===== src/rtl/alu_sequencer.sv =====
// Multi-cycle execute controller for a shared 8-bit ALU: turns macro-ops
// (ADD/SUB/AND/OR/NOT/NEG/MUL) into one or more ALU passes behind valid/ready handshakes.
module alu_sequencer #(
  parameter int WIDTH = 8
) (
  input  logic             clk,
  input  logic             rst_n,
  input  logic             cmd_valid,
  output logic             cmd_ready,
  input  logic [2:0]       cmd_op,
  input  logic [WIDTH-1:0] cmd_a,
  input  logic [WIDTH-1:0] cmd_b,
  output logic [WIDTH-1:0] alu_a,
  output logic [WIDTH-1:0] alu_b,
  output logic             alu_inv,
  output logic [1:0]       alu_op,
  input  logic [WIDTH-1:0] alu_result,
  input  logic             alu_cout,
  output logic             res_valid,
  input  logic             res_ready,
  output logic [WIDTH-1:0] res_data,
  output logic             res_carry,
  output logic             res_zero,
  output logic             res_err,
  output logic             busy
);

  typedef enum logic [2:0] {
    S_IDLE  = 3'd0,
    S_PASS1 = 3'd1,
    S_PASS2 = 3'd2,
    S_MUL   = 3'd3,
    S_DONE  = 3'd4
  } state_e;

  localparam logic [2:0] OP_ADD = 3'b000;
  localparam logic [2:0] OP_SUB = 3'b001;
  localparam logic [2:0] OP_AND = 3'b010;
  localparam logic [2:0] OP_OR  = 3'b011;
  localparam logic [2:0] OP_NOT = 3'b100;
  localparam logic [2:0] OP_NEG = 3'b101;
  localparam logic [2:0] OP_MUL = 3'b110;

  localparam logic [WIDTH-1:0] ZERO = '0;
  localparam logic [WIDTH-1:0] ONE  = WIDTH'(1);

  state_e           state_q, state_d;
  logic [2:0]       op_q, op_d;
  logic [WIDTH-1:0] a_q, a_d;     // operand A, reused as shifting multiplicand M
  logic [WIDTH-1:0] b_q, b_d;     // operand B, reused as shifting multiplier Q
  logic [WIDTH-1:0] p_q, p_d;     // SUB intermediate t, or MUL product P
  logic             c1_q, c1_d;
  logic [WIDTH-1:0] tok_q, tok_d; // one-hot iteration token, avoids a counter adder
  logic [WIDTH-1:0] alu_a_q, alu_a_d, alu_b_q, alu_b_d;
  logic             alu_inv_q, alu_inv_d;
  logic [1:0]       alu_op_q, alu_op_d;
  logic [WIDTH-1:0] res_data_q, res_data_d;
  logic             res_carry_q, res_carry_d, res_zero_q, res_zero_d, res_err_q, res_err_d;
  logic             load_res;
  logic [WIDTH-1:0] p_nxt;

  // State register
  always_ff @(posedge clk or negedge rst_n) begin
    if (!rst_n) begin
      state_q <= S_IDLE;
    end else begin
      state_q <= state_d;
    end
  end

  // Next-state decode
  always_comb begin
    state_d = state_q;
    case (state_q)
      S_IDLE:  state_d = cmd_valid ? S_PASS1 : S_IDLE;
      S_PASS1: begin
        if (op_q == OP_SUB) begin
          state_d = S_PASS2;
        end else if (op_q == OP_MUL) begin
          state_d = S_MUL;
        end else begin
          state_d = S_DONE;
        end
      end
      S_PASS2: state_d = S_DONE;
      S_MUL:   state_d = tok_q[WIDTH-1] ? S_DONE : S_MUL;
      S_DONE:  state_d = res_ready ? S_IDLE : S_DONE;
      default: state_d = S_IDLE;
    endcase
  end

  // Datapath, ALU drive and result next values; ALU inputs return to zero whenever no pass follows
  always_comb begin
    op_d        = op_q;
    a_d         = a_q;
    b_d         = b_q;
    p_d         = p_q;
    c1_d        = c1_q;
    tok_d       = tok_q;
    alu_a_d     = ZERO;
    alu_b_d     = ZERO;
    alu_inv_d   = 1'b0;
    alu_op_d    = 2'b00;
    res_data_d  = res_data_q;
    res_carry_d = res_carry_q;
    res_err_d   = res_err_q;
    load_res    = 1'b0;
    p_nxt       = b_q[0] ? alu_result : p_q;
    case (state_q)
      S_IDLE: begin
        if (cmd_valid) begin
          op_d  = cmd_op;
          a_d   = cmd_a;
          b_d   = cmd_b;
          p_d   = ZERO;
          c1_d  = 1'b0;
          tok_d = ONE;
          case (cmd_op)
            OP_ADD: begin alu_a_d = cmd_a; alu_b_d = cmd_b; end
            OP_SUB: begin alu_a_d = cmd_b; alu_b_d = cmd_a; alu_inv_d = 1'b1; end
            OP_AND: begin alu_a_d = cmd_a; alu_b_d = cmd_b; alu_op_d = 2'b01; end
            OP_OR:  begin alu_a_d = cmd_a; alu_b_d = cmd_b; alu_op_d = 2'b10; end
            OP_NOT: begin alu_a_d = cmd_a; alu_inv_d = 1'b1; end
            OP_NEG: begin alu_a_d = cmd_a; alu_b_d = ONE; alu_inv_d = 1'b1; end
            default: begin alu_a_d = ZERO; end
          endcase
        end else begin
          op_d = op_q;
        end
      end
      S_PASS1: begin
        if (op_q == OP_SUB) begin
          p_d     = alu_result;
          c1_d    = alu_cout;
          alu_a_d = alu_result;
          alu_b_d = ONE;
        end else if (op_q == OP_MUL) begin
          alu_a_d = p_q;
          alu_b_d = a_q;
        end else begin
          load_res    = 1'b1;
          res_err_d   = (op_q == 3'b111);
          res_data_d  = (op_q == 3'b111) ? ZERO : alu_result;
          res_carry_d = ((op_q == OP_ADD) || (op_q == OP_NEG)) ? alu_cout : 1'b0;
        end
      end
      S_PASS2: begin
        load_res    = 1'b1;
        res_data_d  = alu_result;
        res_carry_d = c1_q | alu_cout;
        res_err_d   = 1'b0;
      end
      S_MUL: begin
        p_d   = p_nxt;
        a_d   = a_q << 1;
        b_d   = b_q >> 1;
        tok_d = tok_q << 1;
        if (tok_q[WIDTH-1]) begin
          load_res    = 1'b1;
          res_data_d  = p_nxt;
          res_carry_d = 1'b0;
          res_err_d   = 1'b0;
        end else begin
          alu_a_d = p_nxt;
          alu_b_d = a_q << 1;
        end
      end
      S_DONE: begin
        load_res = 1'b0;
      end
      default: begin
        load_res = 1'b0;
      end
    endcase
    res_zero_d = load_res ? (res_data_d == ZERO) : res_zero_q;
  end

  // Datapath and output registers
  always_ff @(posedge clk or negedge rst_n) begin
    if (!rst_n) begin
      op_q        <= 3'b000;
      a_q         <= ZERO;
      b_q         <= ZERO;
      p_q         <= ZERO;
      c1_q        <= 1'b0;
      tok_q       <= ZERO;
      alu_a_q     <= ZERO;
      alu_b_q     <= ZERO;
      alu_inv_q   <= 1'b0;
      alu_op_q    <= 2'b00;
      res_data_q  <= ZERO;
      res_carry_q <= 1'b0;
      res_zero_q  <= 1'b0;
      res_err_q   <= 1'b0;
    end else begin
      op_q        <= op_d;
      a_q         <= a_d;
      b_q         <= b_d;
      p_q         <= p_d;
      c1_q        <= c1_d;
      tok_q       <= tok_d;
      alu_a_q     <= alu_a_d;
      alu_b_q     <= alu_b_d;
      alu_inv_q   <= alu_inv_d;
      alu_op_q    <= alu_op_d;
      res_data_q  <= res_data_d;
      res_carry_q <= res_carry_d;
      res_zero_q  <= res_zero_d;
      res_err_q   <= res_err_d;
    end
  end

  assign cmd_ready = (state_q == S_IDLE);
  assign res_valid = (state_q == S_DONE);
  assign busy      = (state_q != S_IDLE);
  assign alu_a     = alu_a_q;
  assign alu_b     = alu_b_q;
  assign alu_inv   = alu_inv_q;
  assign alu_op    = alu_op_q;
  assign res_data  = res_data_q;
  assign res_carry = res_carry_q;
  assign res_zero  = res_zero_q;
  assign res_err   = res_err_q;

endmodule


===== config.mk =====
export PLATFORM = asap7
export DESIGN_NAME = alu_sequencer
export DESIGN_NICKNAME = d
export VERILOG_FILES = /design/src/rtl/alu_sequencer.sv
export SDC_FILE = /design/constraint.sdc
export NUM_CORES = 1
export LEC_CHECK = 0
export BUFFER_PORTS_ARGS = -buffer_cell BUFx2_ASAP7_75t_R
export CORE_MARGIN = 1.5
export CORE_UTILIZATION = 40
export CORNER = TC
export CTS_CLUSTER_SIZE = 14
export DETAILED_ROUTE_END_ITERATION = 8
export PLACE_DENSITY_LB_ADDON = 0.05
export SETUP_SLACK_MARGIN = 10.0
export SYNTH_ARGS = -nofsm -noshare
export SYNTH_HDL_FRONTEND = slang
export SYNTH_SLANG_ARGS = --single-unit
export TNS_END_PERCENT = 20

===== constraint.sdc =====
# times in ps, capacitances in fF
create_clock -name clk -period 640 [get_ports clk]
set_input_delay 96 -clock clk [delete_from_list [all_inputs] [get_ports clk]]
set_output_delay 96 -clock clk [all_outputs]
set_load 5 [all_outputs]

== Yosys cells after proc, flatten, opt, wreduce, memory -nomap -nowiden ==
Index checks and enable logic that the tools add are counted.
Storage, ports and cells
  logic and storage cells: 106
  flip-flop bits (word level): 69
  output and inout port bits: 33
  input port bits: 32
Cells by class
  mux-type cells: 54
  reductions and logical operators: 18
  eq/ne operators: 18
  bitwise logic cells: 1
Operator list (count)
  two-way mux 8 bit: 18
  case mux 8 bit (3 select lines): 5
  case mux 8 bit (2 select lines): 4
  equality test 3 bit, second input constant: 6
  two-way mux 1 bit: 15
  case mux 3 bit (5 select lines): 1
  equality test 3 x 2 -> 1 bit, second input constant: 4
  two-way mux 3 bit: 4
  != test 2 bit, second input constant: 5
  equality test 3 x 1 -> 1 bit, second input constant: 3
  logical NOT 3 bit: 3
  case mux 1 bit (3 select lines): 3
  nonzero test 3 bit: 3
  logical NOT 8 bit: 1
  AND reduction 3 bit: 2
  OR reduction 3 bit: 2
  OR reduction 5 bit: 1
  two-way mux 2 bit: 2
  case mux 2 bit (2 select lines): 1
  AND reduction 2 bit: 2
  AND reduction 4 bit: 1
  nonzero test 2 bit: 2
  case mux 1 bit (2 select lines): 1
  logical OR 1 bit: 1
  OR 1 bit: 1

== Depth between registers and ports, before layout ==
Gate-level depths: netlist of the first run.
  depth after elaboration: 6
  gate-level depth with buffers: 10
  gate-level depth less buffers: 7

== Least setup slack after synthesis of the first run ==
Ideal clock, no wire load.
  path kind: register to register
  start point: register op_q[1]
  end point: register res_zero_q (netlist: res_zero)
  library setup time: 27.8 ps
  clock period less this slack: 345.2 ps
  cell stages (with the launch flop): 9
  path slack: 294.8 ps
  data arrival time: 317.4 ps
  required time: 612.2 ps
  buffers on the path: 1
  cells stage by stage: DFFASRHQNx1 > INVx1 > OR3x1 > OA211x2 > OA211x2 > AO221x1 > BUFx6f > OR4x1 > OAI22x1
Between the ends
  cells in the longest elaborated chain, start to end: 6
  elaborated cells on any way between the ends: 11
  classes of those cells: eq/ne: 3; mux: 7; reduce/logical: 1
RTL lines
  start, declared: RTL line 48  | logic [2:0] op_q, op_d;
  start signal, assigned: RTL line 196  | op_q <= op_d;
  equality test 3 bit: RTL line 143  | res_data_d = (op_q == 3'b111) ? ZERO : alu_result;
  two-way mux 8 bit: RTL line 143
  two-way mux 8 bit: RTL line 137  | end else if (op_q == OP_MUL) begin
  two-way mux 8 bit *: RTL line 132  | if (op_q == OP_SUB) begin
  case mux 8 bit (3 select lines) *: RTL line 109  | case (state_q)
  via res_data_d[1]: RTL line 57  | logic [WIDTH-1:0] res_data_q, res_data_d;
  logical NOT 8 bit *: RTL line 175  | res_zero_d = load_res ? (res_data_d == ZERO) : res_zero_q;
  end signal, assigned: RTL line 208  | res_zero_q <= res_zero_d;
  end, declared: RTL line 58  | logic res_carry_q, res_carry_d, res_zero_q, res_zero_d, res_err_q, res_err_d;
Mark *: on every way through the listed nets, which the timed path passes. The rest lies on a longest branch.
A chain may end at the register's enable or synchronous reset.

== Worst setup path after layout of the first run ==
  start point: register state_q[0]
  end point: register a_q[7]
Between the ends
  cells in the longest elaborated chain, start to end: 3
  elaborated cells on any way between the ends: 6
  classes of those cells: eq/ne: 2; mux: 1; reduce/logical: 3
RTL lines
  start, declared: RTL line 47  | state_e state_q, state_d;
  start signal, assigned: RTL line 67  | state_q <= state_d;
  equality test 3 x 2 -> 1 bit / logical NOT 3 bit (equally long branches): RTL line 109
  nonzero test 2 bit (no source line) / != test 2 bit (equally long branches)
  AND reduction 2 bit (no source line)
  end signal, assigned: RTL line 182  | a_q <= ZERO;
  end signal, assigned: RTL line 197  | a_q <= a_d;
  end, declared: RTL line 49  | logic [WIDTH-1:0] a_q, a_d;
Several ways; a longest one is shown, not always the timed one.

==> flow_metrics.env, run 1 <==
export IMPL_status="finished clean"
export IMPL_relSlewSlack_pct=37.7
export IMPL_hold_viol=0
export IMPL_vias_per_cell=7.21
export IMPL_avgSynthCellArea_um2=0.144
export IMPL_ctsHoldBuffers=0
export IMPL_m3WireLength_um=624
export IMPL_first_pass_iters=3
export IMPL_finalSetupViolCount=0
export IMPL_root_buffer="BUFx4"
export IMPL_ys_top_cells_by_count="DFFASRHQNx1 (69), INVx1 (64), AO21x1 (24)"
export IMPL_worstSetupEndpointType="flop"
export IMPL_cts_resized=0
export IMPL_p_int_mw=0.346
export IMPL_grt_max_degree=50
export IMPL_wire_per_inst_um=2.21
export IMPL_fin_cells=584
export IMPL_wl_m4_um=86
export IMPL_synth_top_area_cell="DFFASRHQNx1"
export IMPL_drt_iter0_markers=109
export IMPL_fin_skew_ps=3.50
export IMPL_dp_hpwl_um=963
export IMPL_synth_most_common_cell="DFFASRHQNx1"
export IMPL_clock_latency_ps=62
export IMPL_synth_cell_types=30
export IMPL_grt_pass1_wl_um=2000
export IMPL_min_period_ps=357
export IMPL_synth_area_um2=55.0
export IMPL_ys_dominant_reg_cell="DFFASRHQNx1"
export IMPL_path_max_fanout=44
export IMPL_wl_m2_um=527
export IMPL_synth_top_area_share_pct=47.6
export IMPL_clock_sinks=69
export IMPL_cts_tree="done"
export IMPL_synth_seq_area_share_pct=47.6
export IMPL_io_pins=65
export IMPL_start_util_pct=41.6
export IMPL_dp_cells=573
export IMPL_clkSlewWorstSetupHoldPaths_ps=21
export IMPL_clkPwrFrac_pct=12.0
export IMPL_place_area_um2=63.2
export IMPL_period_share_pct=55.8
export IMPL_setup_tns_final_ps=0
export IMPL_path_class="flop to flop"
export IMPL_overflow=0
export IMPL_die_x_um=14.7
export IMPL_gp_congestion=0.531
export IMPL_rsz0062_at_grt="no"
export IMPL_max_freq_mhz=2800
export IMPL_postRouteAntennaNets=0
export IMPL_nets=532
export IMPL_required_ps=683
export IMPL_io_buffers=64
export IMPL_cp_arrival_ps=400
export IMPL_syn_inst=381
export IMPL_die_area_um2=217
export IMPL_drv_slew=0
export IMPL_start_kind="flop"
export IMPL_max_cap_violations=0
export IMPL_htree_levels=3
export IMPL_postSynth_asyncResetShare_pct=100
export IMPL_fill_cells=726
export IMPL_power_per_cell_area_mw_per_mm2=9270
export IMPL_synth_area_leaders="DFFASRHQNx1 (48%), INVx1 (5.1%), AO222x2 (4.5%)"
export IMPL_layout_setup_ws_ps=283
export IMPL_area_growth_pct=17.0
export IMPL_fp_dieH_um=14.7
export IMPL_pre_cts_ws_ps=286
export IMPL_switchingPower_mw=0.250
export IMPL_grt_usage_pct=7.37
export IMPL_rows=42
export IMPL_antenna_cells=0
export IMPL_ys_warn_count=1
export IMPL_route_vias_total=4210
export IMPL_holdCritPathClass="input port to asynchronous set/reset pin"
export IMPL_ir_drop_v=0.00264
export IMPL_p_sw_share_pct=42.0
export IMPL_synth_seq_cells=69
export IMPL_core_um2=132
export IMPL_tightest_slew_ps=199
export IMPL_power_total_mw=0.596
export IMPL_grt_pass1_vias=3797
export IMPL_layout_drive_gt1_share_pct=30.6
export IMPL_cts_buffers=9
export IMPL_combPwrFrac_pct=51.9
export IMPL_p_leak_nw=40.3
export IMPL_drc=0
export IMPL_cts_setup_buffers=0
export IMPL_final_area_um2=64.3
export IMPL_clockBufferDepth=2
export IMPL_wl_um=1290
export IMPL_power_frac_seq_pct=36.1
[cells in the final DEF, fill, tap and decap left out, drive strengths merged]
master,instances
OA211,18
AND2,18
AND3,19
AO22,3
AO222,14
AND4,1
OA21,16
XNOR2,1
AO221,15
OAI21,9
AO32,11
AO33,1
OAI22,1
NOR2,5
DFFASRHQN,69
TIEHI,69
AO21,24
AOI21,17
OR3,15
AOI221,1
OR5,1
OR4,2
OA22,3
NAND2,21
OR2,3
BUF,77
INV,66
[metrics by stage]
| step | utilization [%] | hold slack, ps |
|---|---|---|
| 6_report | 48.6 | 42.2 |
| 3_3_place_gp | 47.8 | 54.8 |
| 3_5_place_dp | 47.8 | 55.1 |
| 2_1_floorplan | - | 53.9 |
| 4_1_cts | 48.6 | 43.3 |
| 5_1_grt | 48.6 | 42.3 |
[sequential cells by signal (all words and copies together), names as in the netlist]
register,cells
res_data,8
tok_q,8
res_zero,1
alu_inv,1
b_q,8
res_err,1
c1_q,1
state_q,3
alu_b,8
alu_a,8
alu_op,2
a_q,8
res_carry,1
p_q,8
op_q,3
[area by class of cell]
| class | count | area (um2) | share of cell area, % |
|---|---|---|---|
| inverters | 66 | 2.92 | 4.53 |
| multi-input cells | 219 | 23.8 | 37.0 |
| well taps | 84 | 2.45 | 3.81 |
| flip-flops and latches | 69 | 26.2 | 40.7 |
| repair buffers | 66 | 4.84 | 7.52 |
| clock buffers | 11 | 1.17 | 1.81 |
| tie cells | 69 | 3.02 | 4.69 |
[path summary, 6_finish.rpt]
| check | startpoint | end | slack [ps] | cells past startpoint |
|---|---|---|---|---|
| worst min-delay path | rst_n | b_q[7]$_DFFE_PN0P_ | 42 | 1 |
| worst max register to register | state_q[0]$_DFF_PN0_ | a_q[7]$_DFFE_PN0P_ | 283 | 5 |
| worst max-delay path | state_q[0]$_DFF_PN0_ | a_q[7]$_DFFE_PN0P_ | 283 | 5 |
| max in group asynchronous | rst_n | alu_b[2]$_DFF_PN0_ | 476 | 2 |
| min in group clk | tok_q[3]$_DFFE_PN0P_ | tok_q[4]$_DFFE_PN0P_ | 54 | 1 |
| worst min register to register | tok_q[3]$_DFFE_PN0P_ | tok_q[4]$_DFFE_PN0P_ | 54 | 1 |
[critical path, cell delays in order, from the launching register on]
cell	delay, ps
DFFASRHQNx1	92
AND3x1	58
AND2x2	96
NAND2x1	21
OA211x2	44
AOI21x1	14
[power by group through the flow]
stage / clock, mW / sequential (mW) / combinational, mW
6_report: 0.0715 / 0.215 / 0.310
5_1_grt: 0.0771 / 0.219 / 0.326
4_1_cts: 0.0732 / 0.215 / 0.311
3_5_place_dp: 0 / 0.218 / 0.310
3_3_place_gp: 0 / 0.218 / 0.309
2_1_floorplan: 0 / 0.205 / 0.282
[per-layer routing]
metal | global-route usage (%) | share of wire (%) | vias up
M1 | - | - | 1517
M2 | 17.2 | 41 | 2399
M3 | 14.5 | 48 | 240
M4 | 1.59 | 6.7 | 54
M5 | 2.77 | 4.3 | 0
M6 | 0 | 0 | 0
M7 | 0 | 0 | -
[logic make-up after synthesis]
family | share of synthesized area [%]
DFF | 47.6
AOI/OAI and AO/OA | 29.3
xor gates and xnor gates | 0.292
other | 0.0795
and+or+nand+nor | 13.7
buffers and inverters | 9.12
No activity file was read; power rests on OpenSTA's default activity.
==> run 2, diff against run 1 <==
==> constraint.sdc (replaced) <==
# times in ps, capacitances in fF
create_clock -name clk -period 340 [get_ports clk]
set_input_delay 51 -clock clk [delete_from_list [all_inputs] [get_ports clk]]
set_output_delay 51 -clock clk [all_outputs]
set_load 5 [all_outputs]
==> run 2 against run 1 <==
  * Sequential share of layout area decreased by 1.5 points
  * First-iteration DRC count is 78% higher
  * Sequential power rose by 79%
  * Routed wire length is 2.9% higher
  * Register-to-register slack worse by 260 ps
  * Maximum frequency rose by 13%
  * Combinational power is 100% higher
  * Clock power increased to 2.6 times the previous value
  * Count of clock-buffer cells in the layout rose by 2
  * Sequential cell count stayed put
  * Critical path depth up 2
  * Critical path type unchanged
  * Largest power group unchanged
==> flow_metrics.env, run 2 (synthesized netlist as in run 1, its figures left out) <==
export IMPL_htree_levels=3
export IMPL_area_growth_pct=21.5
export IMPL_reg2regPathDepth=7
export IMPL_required_ps=384
export IMPL_postRouteAntennaNets=0
export IMPL_grt_max_degree=48
export IMPL_status="finished clean"
export IMPL_worstSetupEndpointType="flop"
export IMPL_hold_viol=0
export IMPL_gp_congestion=0.552
export IMPL_relSlewSlack_pct=62.8
export IMPL_finalSetupViolCount=0
export IMPL_pre_cts_ws_ps=23.9
export IMPL_setup_tns_final_ps=0
export IMPL_die_x_um=14.7
export IMPL_rows=42
export IMPL_r2r_slack_ps=23
export IMPL_vias_per_cell=6.92
export IMPL_grt_usage_pct=7.66
export IMPL_final_cell_mix="DFFASRHQNx1 (69), TIEHIx1 (69), BUFx2 (65)"
export IMPL_fp_dieH_um=14.7
export IMPL_antenna_cells=0
export IMPL_grt_pass1_wl_um=2060
export IMPL_layout_setup_ws_ps=23.3
export IMPL_grt_pass1_vias=3754
export IMPL_die_area_um2=217
export IMPL_cts_buffers=9
export IMPL_layout_drive_gt1_share_pct=33.7
export IMPL_cp_depth=7
export IMPL_r2r_start="op_q[1]$_DFFE_PN0P_"
export IMPL_wire_per_inst_um=2.19
export IMPL_drc=0
export IMPL_overflow=0
export IMPL_fill_cells=770
export IMPL_dp_cells=590
export IMPL_drt_iter0_markers=194
export IMPL_ir_drop_v=0.00542
export IMPL_worst_r2r_endpoint="res_zero$_DFFE_PN0P_"
export IMPL_core_um2=132
export IMPL_holdCritPathClass="input port to flop"
export IMPL_max_stage_delay_ps=61
export IMPL_path_class="flop to flop"
export IMPL_route_vias_total=4202
export IMPL_final_area_um2=66.8
export IMPL_fin_skew_ps=3.84
export IMPL_p_leak_nw=44.3
export IMPL_max_cap_violations=0
export IMPL_path_max_fanout=8
export IMPL_multi_input_area_um2=23.8
export IMPL_cp_arrival_ps=361
export IMPL_crit_path_frequent_cell="OA211x2"
export IMPL_clock_latency_ps=63
export IMPL_period_share_pct=93.2
export IMPL_nets=550
export IMPL_wl_um=1330
export IMPL_startpoint="op_q[1]$_DFFE_PN0P_"
export IMPL_cts_setup_buffers=0
export IMPL_rsz0062_at_grt="no"
export IMPL_max_freq_mhz=3160
export IMPL_clockBufferDepth=2
export IMPL_first_pass_iters=4
export IMPL_io_pins=65
export IMPL_fin_cells=607
export IMPL_io_buffers=64
export IMPL_drv_slew=0
export IMPL_cp_top_family="compound AO/OA/AOI/OAI gates"
export IMPL_clock_sinks=69
export IMPL_crit_buf_inv=1
export IMPL_ff_latch_area_um2=26.2
export IMPL_start_kind="flop"
export IMPL_crit_slowest_cell="DFFASRHQNx1"
export IMPL_clkSlewWorstSetupHoldPaths_ps=24
export IMPL_tightest_slew_ps=119
export IMPL_place_area_um2=64.8
export IMPL_start_util_pct=41.6
export IMPL_path_cells="INVx1, OR3x1, OA211x2, OA211x2, AO221x1, OR4x1, OAI22x1"
export IMPL_ctsHoldBuffers=1
export IMPL_min_period_ps=317
export IMPL_power_per_cell_area_mw_per_mm2=18100
export IMPL_root_buffer="BUFx4"
export IMPL_crit_path_end="res_zero$_DFFE_PN0P_"
export IMPL_dp_hpwl_um=1010
export IMPL_cts_tree="done"
export IMPL_cts_resized=0
-- run 2: cell type report --
cell class | instances | area share [%]
clock buffers | 13 | 2.60
clock inverters | 3 | 0.393
inverters | 66 | 4.36
multi-input cells | 219 | 35.6
flip-flops and latches | 69 | 39.1
well taps | 84 | 3.66
tie cells | 69 | 4.52
repair buffers | 84 | 9.75
-- run 2: power breakdown --
group	internal, mW	switching [mW]
Clock	0.101	0.0887
Combinational	0.281	0.354
Sequential	0.335	0.0505
-- run 2: how the worst min path moves through the flow --
stage	start	end	cells after the start
floorplan	rst_n	a_q[0]$_DFFE_PN0P_	0
global placement	tok_q[5]$_DFFE_PN0P_	tok_q[6]$_DFFE_PN0P_	1
detailed placement	tok_q[5]$_DFFE_PN0P_	tok_q[6]$_DFFE_PN0P_	1
CTS	cmd_op[1]	alu_op[1]$_DFF_PN0_	2
global route	cmd_op[1]	alu_op[1]$_DFF_PN0_	2
finish	cmd_op[1]	alu_op[1]$_DFF_PN0_	2
-- run 2: metal layers --
metal  up-vias  global-route usage (%)  share of wire (%)  wire length, um
M5           0                    3.21                5.0               66
M1        1558                       -                  -                -
M6           0                       0                  0                0
M3         225                    13.6                 46              610
M2        2364                    19.2                 42              563
M4          55                    1.79                6.8               90
M7           -                       0                  0                0
-- run 2: through the flow --
step                power (mW)  hold WS [ps]  util (%)
floorplan                0.916          29.8         -
detailed placement        1.03          55.7      49.0
global placement          1.03          55.0      49.0
CTS                       1.22          5.44      50.5
global route              1.26          3.29      50.5
finish                    1.21          8.14      50.5
==> run 3, diff against run 2 <==
--- a/config.mk
+++ b/config.mk
@@ -11,6 +11,7 @@
 export CORNER = TC
 export CTS_CLUSTER_SIZE = 14
 export DETAILED_ROUTE_END_ITERATION = 8
+export MAX_ROUTING_LAYER = M5
 export PLACE_DENSITY_LB_ADDON = 0.05
 export SETUP_SLACK_MARGIN = 10.0
 export SYNTH_ARGS = -nofsm -noshare
==> run 3 against run 2 <==
  * Clock skew increased by 0.44 ps
  * Sequential share of layout area about the same
  * Clock power hardly changed
  * Combinational power barely moved
  * Routed wire length grew 1.5%
  * Final cell count did not move
==> flow_metrics.env, run 3 (synthesized netlist as in run 1, its figures left out) <==
export IMPL_period_share_pct=92.8
export IMPL_overflow=0
export IMPL_startpoint="op_q[1]$_DFFE_PN0P_"
export IMPL_busiest_layer="M2"
export IMPL_grt_use_m4_pct=2.03
export IMPL_required_ps=385
export IMPL_cp_arrival_ps=361
export IMPL_die_area_um2=217
export IMPL_dp_hpwl_um=1030
export IMPL_fill_cells=726
export IMPL_cts_buffers=9
export IMPL_vias_per_cell=7.01
export IMPL_clock_sinks=69
export IMPL_holdCritPathClass="input port to flop"
export IMPL_power_total_mw=1.21
export IMPL_status="finished clean"
export IMPL_clock_latency_ps=63
export IMPL_start_util_pct=41.6
export IMPL_start_kind="flop"
export IMPL_power_per_cell_area_mw_per_mm2=18200
export IMPL_grtUsagem3_pct=14.1
export IMPL_min_from="cmd_op[1]"
export IMPL_finalSetupViolCount=0
export IMPL_fp_dieH_um=14.7
export IMPL_postRouteAntennaNets=0
export IMPL_io_pins=65
export IMPL_grt_usage_pct=10.1
export IMPL_die_x_um=14.7
export IMPL_worstSetupEndpointType="flop"
export IMPL_first_pass_iters=4
export IMPL_place_area_um2=64.8
export IMPL_io_buffers=64
export IMPL_path_max_fanout=8
export IMPL_final_area_um2=66.8
export IMPL_wire_per_inst_um=2.22
export IMPL_htree_levels=3
export IMPL_layout_drive_gt1_share_pct=33.7
export IMPL_dp_cells=590
export IMPL_hold_viol=0
export IMPL_clkSlewWorstSetupHoldPaths_ps=23
export IMPL_rsz0062_at_grt="no"
export IMPL_route_vias_total=4256
export IMPL_cts_tree="done"
export IMPL_nets=550
export IMPL_grt_pass1_wl_um=2070
export IMPL_final_cell_mix="DFFASRHQNx1 (69), TIEHIx1 (69), BUFx2 (65)"
export IMPL_grt_max_degree=48
export IMPL_path_class="flop to flop"
export IMPL_area_growth_pct=21.5
export IMPL_root_buffer="BUFx4"
export IMPL_grt_use_m2_pct=18.6
export IMPL_setup_tns_final_ps=0
export IMPL_ir_drop_v=0.00559
export IMPL_relSlewSlack_pct=60.4
export IMPL_max_cap_violations=0
export IMPL_drc=0
export IMPL_r2r_start="op_q[1]$_DFFE_PN0P_"
export IMPL_drt_iter0_markers=141
export IMPL_fin_cells=607
export IMPL_wl_um=1350
export IMPL_core_um2=132
export IMPL_rows=42
export IMPL_min_period_ps=316
export IMPL_tightest_slew_ps=127
export IMPL_grt_pass1_vias=3881
export IMPL_p_leak_nw=44.2
export IMPL_cts_setup_buffers=0
export IMPL_max_freq_mhz=3170
export IMPL_antenna_cells=0
export IMPL_drv_slew=0
export IMPL_clockBufferDepth=2
export IMPL_gp_congestion=0.603
export IMPL_fin_skew_ps=4.28
==> run 3: cell count changes in the layout (fill, tap and decap cells not counted) <==
cell    previous run  this run
INVx4              1         0
BUFx10             4         3
INVx5              1         2
BUFx8              0         1
==> run 3: critical path, stage by stage (launching register included) <==
cell and delay, ps:
DFFASRHQNx1 62, INVx1 17, OR3x1 41, OA211x2 41, OA211x2 42, AO221x1 37
OR4x1 41, OAI22x1 16
==> run 3: per-layer routing <==
layer / part of all wire, % / up-vias / routed length (um)
M7: 0 / - / 0
M6: 0 / 0 / 0
M5: 5.1 / 0 / 69
M4: 8.7 / 55 / 118
M3: 46 / 269 / 617
M2: 40 / 2374 / 544
M1: - / 1558 / -
==> run 3: path summary, 6_finish.rpt <==
kind	end	slack [ps]	cells after the start
max reg2reg	res_zero$_DFFE_PN0P_	24	7
max in group asynchronous	res_data[3]$_DFF_PN0_	230	3
min	alu_op[1]$_DFF_PN0_	9	2
min in group asynchronous	b_q[6]$_DFFE_PN0P_	11	2
min reg2reg	tok_q[6]$_DFFE_PN0P_	50	1
max	res_zero$_DFFE_PN0P_	24	7
==> run 3: cell type report <==
class | instances | area [um2] | area share, %
Sequential cell | 69 | 26.2 | 39.1
Multi-Input combinational cell | 219 | 23.8 | 35.6
Clock buffer | 13 | 1.71 | 2.55
Tie cell | 69 | 3.02 | 4.52
Clock inverter | 3 | 0.277 | 0.415
Tap cell | 84 | 2.45 | 3.67
Inverter | 66 | 2.92 | 4.36
Timing Repair Buffer | 84 | 6.52 | 9.75
==> run 3: repair_timing <==
item / in CTS / in global routing
hold endpoints to repair: 2 / 0
gates resized for setup: 0 / 0
hold buffers: 1 / 0
==> run 3: per-stage QoR <==
stage	hold slack, ps	utilization, %	setup WS, ps
global route	4.44	50.5	13.8
global placement	54.9	49.0	27.3
floorplan	29.8	-	-0.565
CTS	6.79	50.5	24.8
detailed placement	55.4	49.0	23.9
finish	9.35	50.5	24.4
==> run 3: report_power, final <==
part           leakage (nW)  switching [mW]  internal (mW)
clock network          2.57          0.0909         0.0988
logic                  30.5           0.357          0.281
registers              11.2          0.0510          0.335
total                  44.2           0.499          0.715
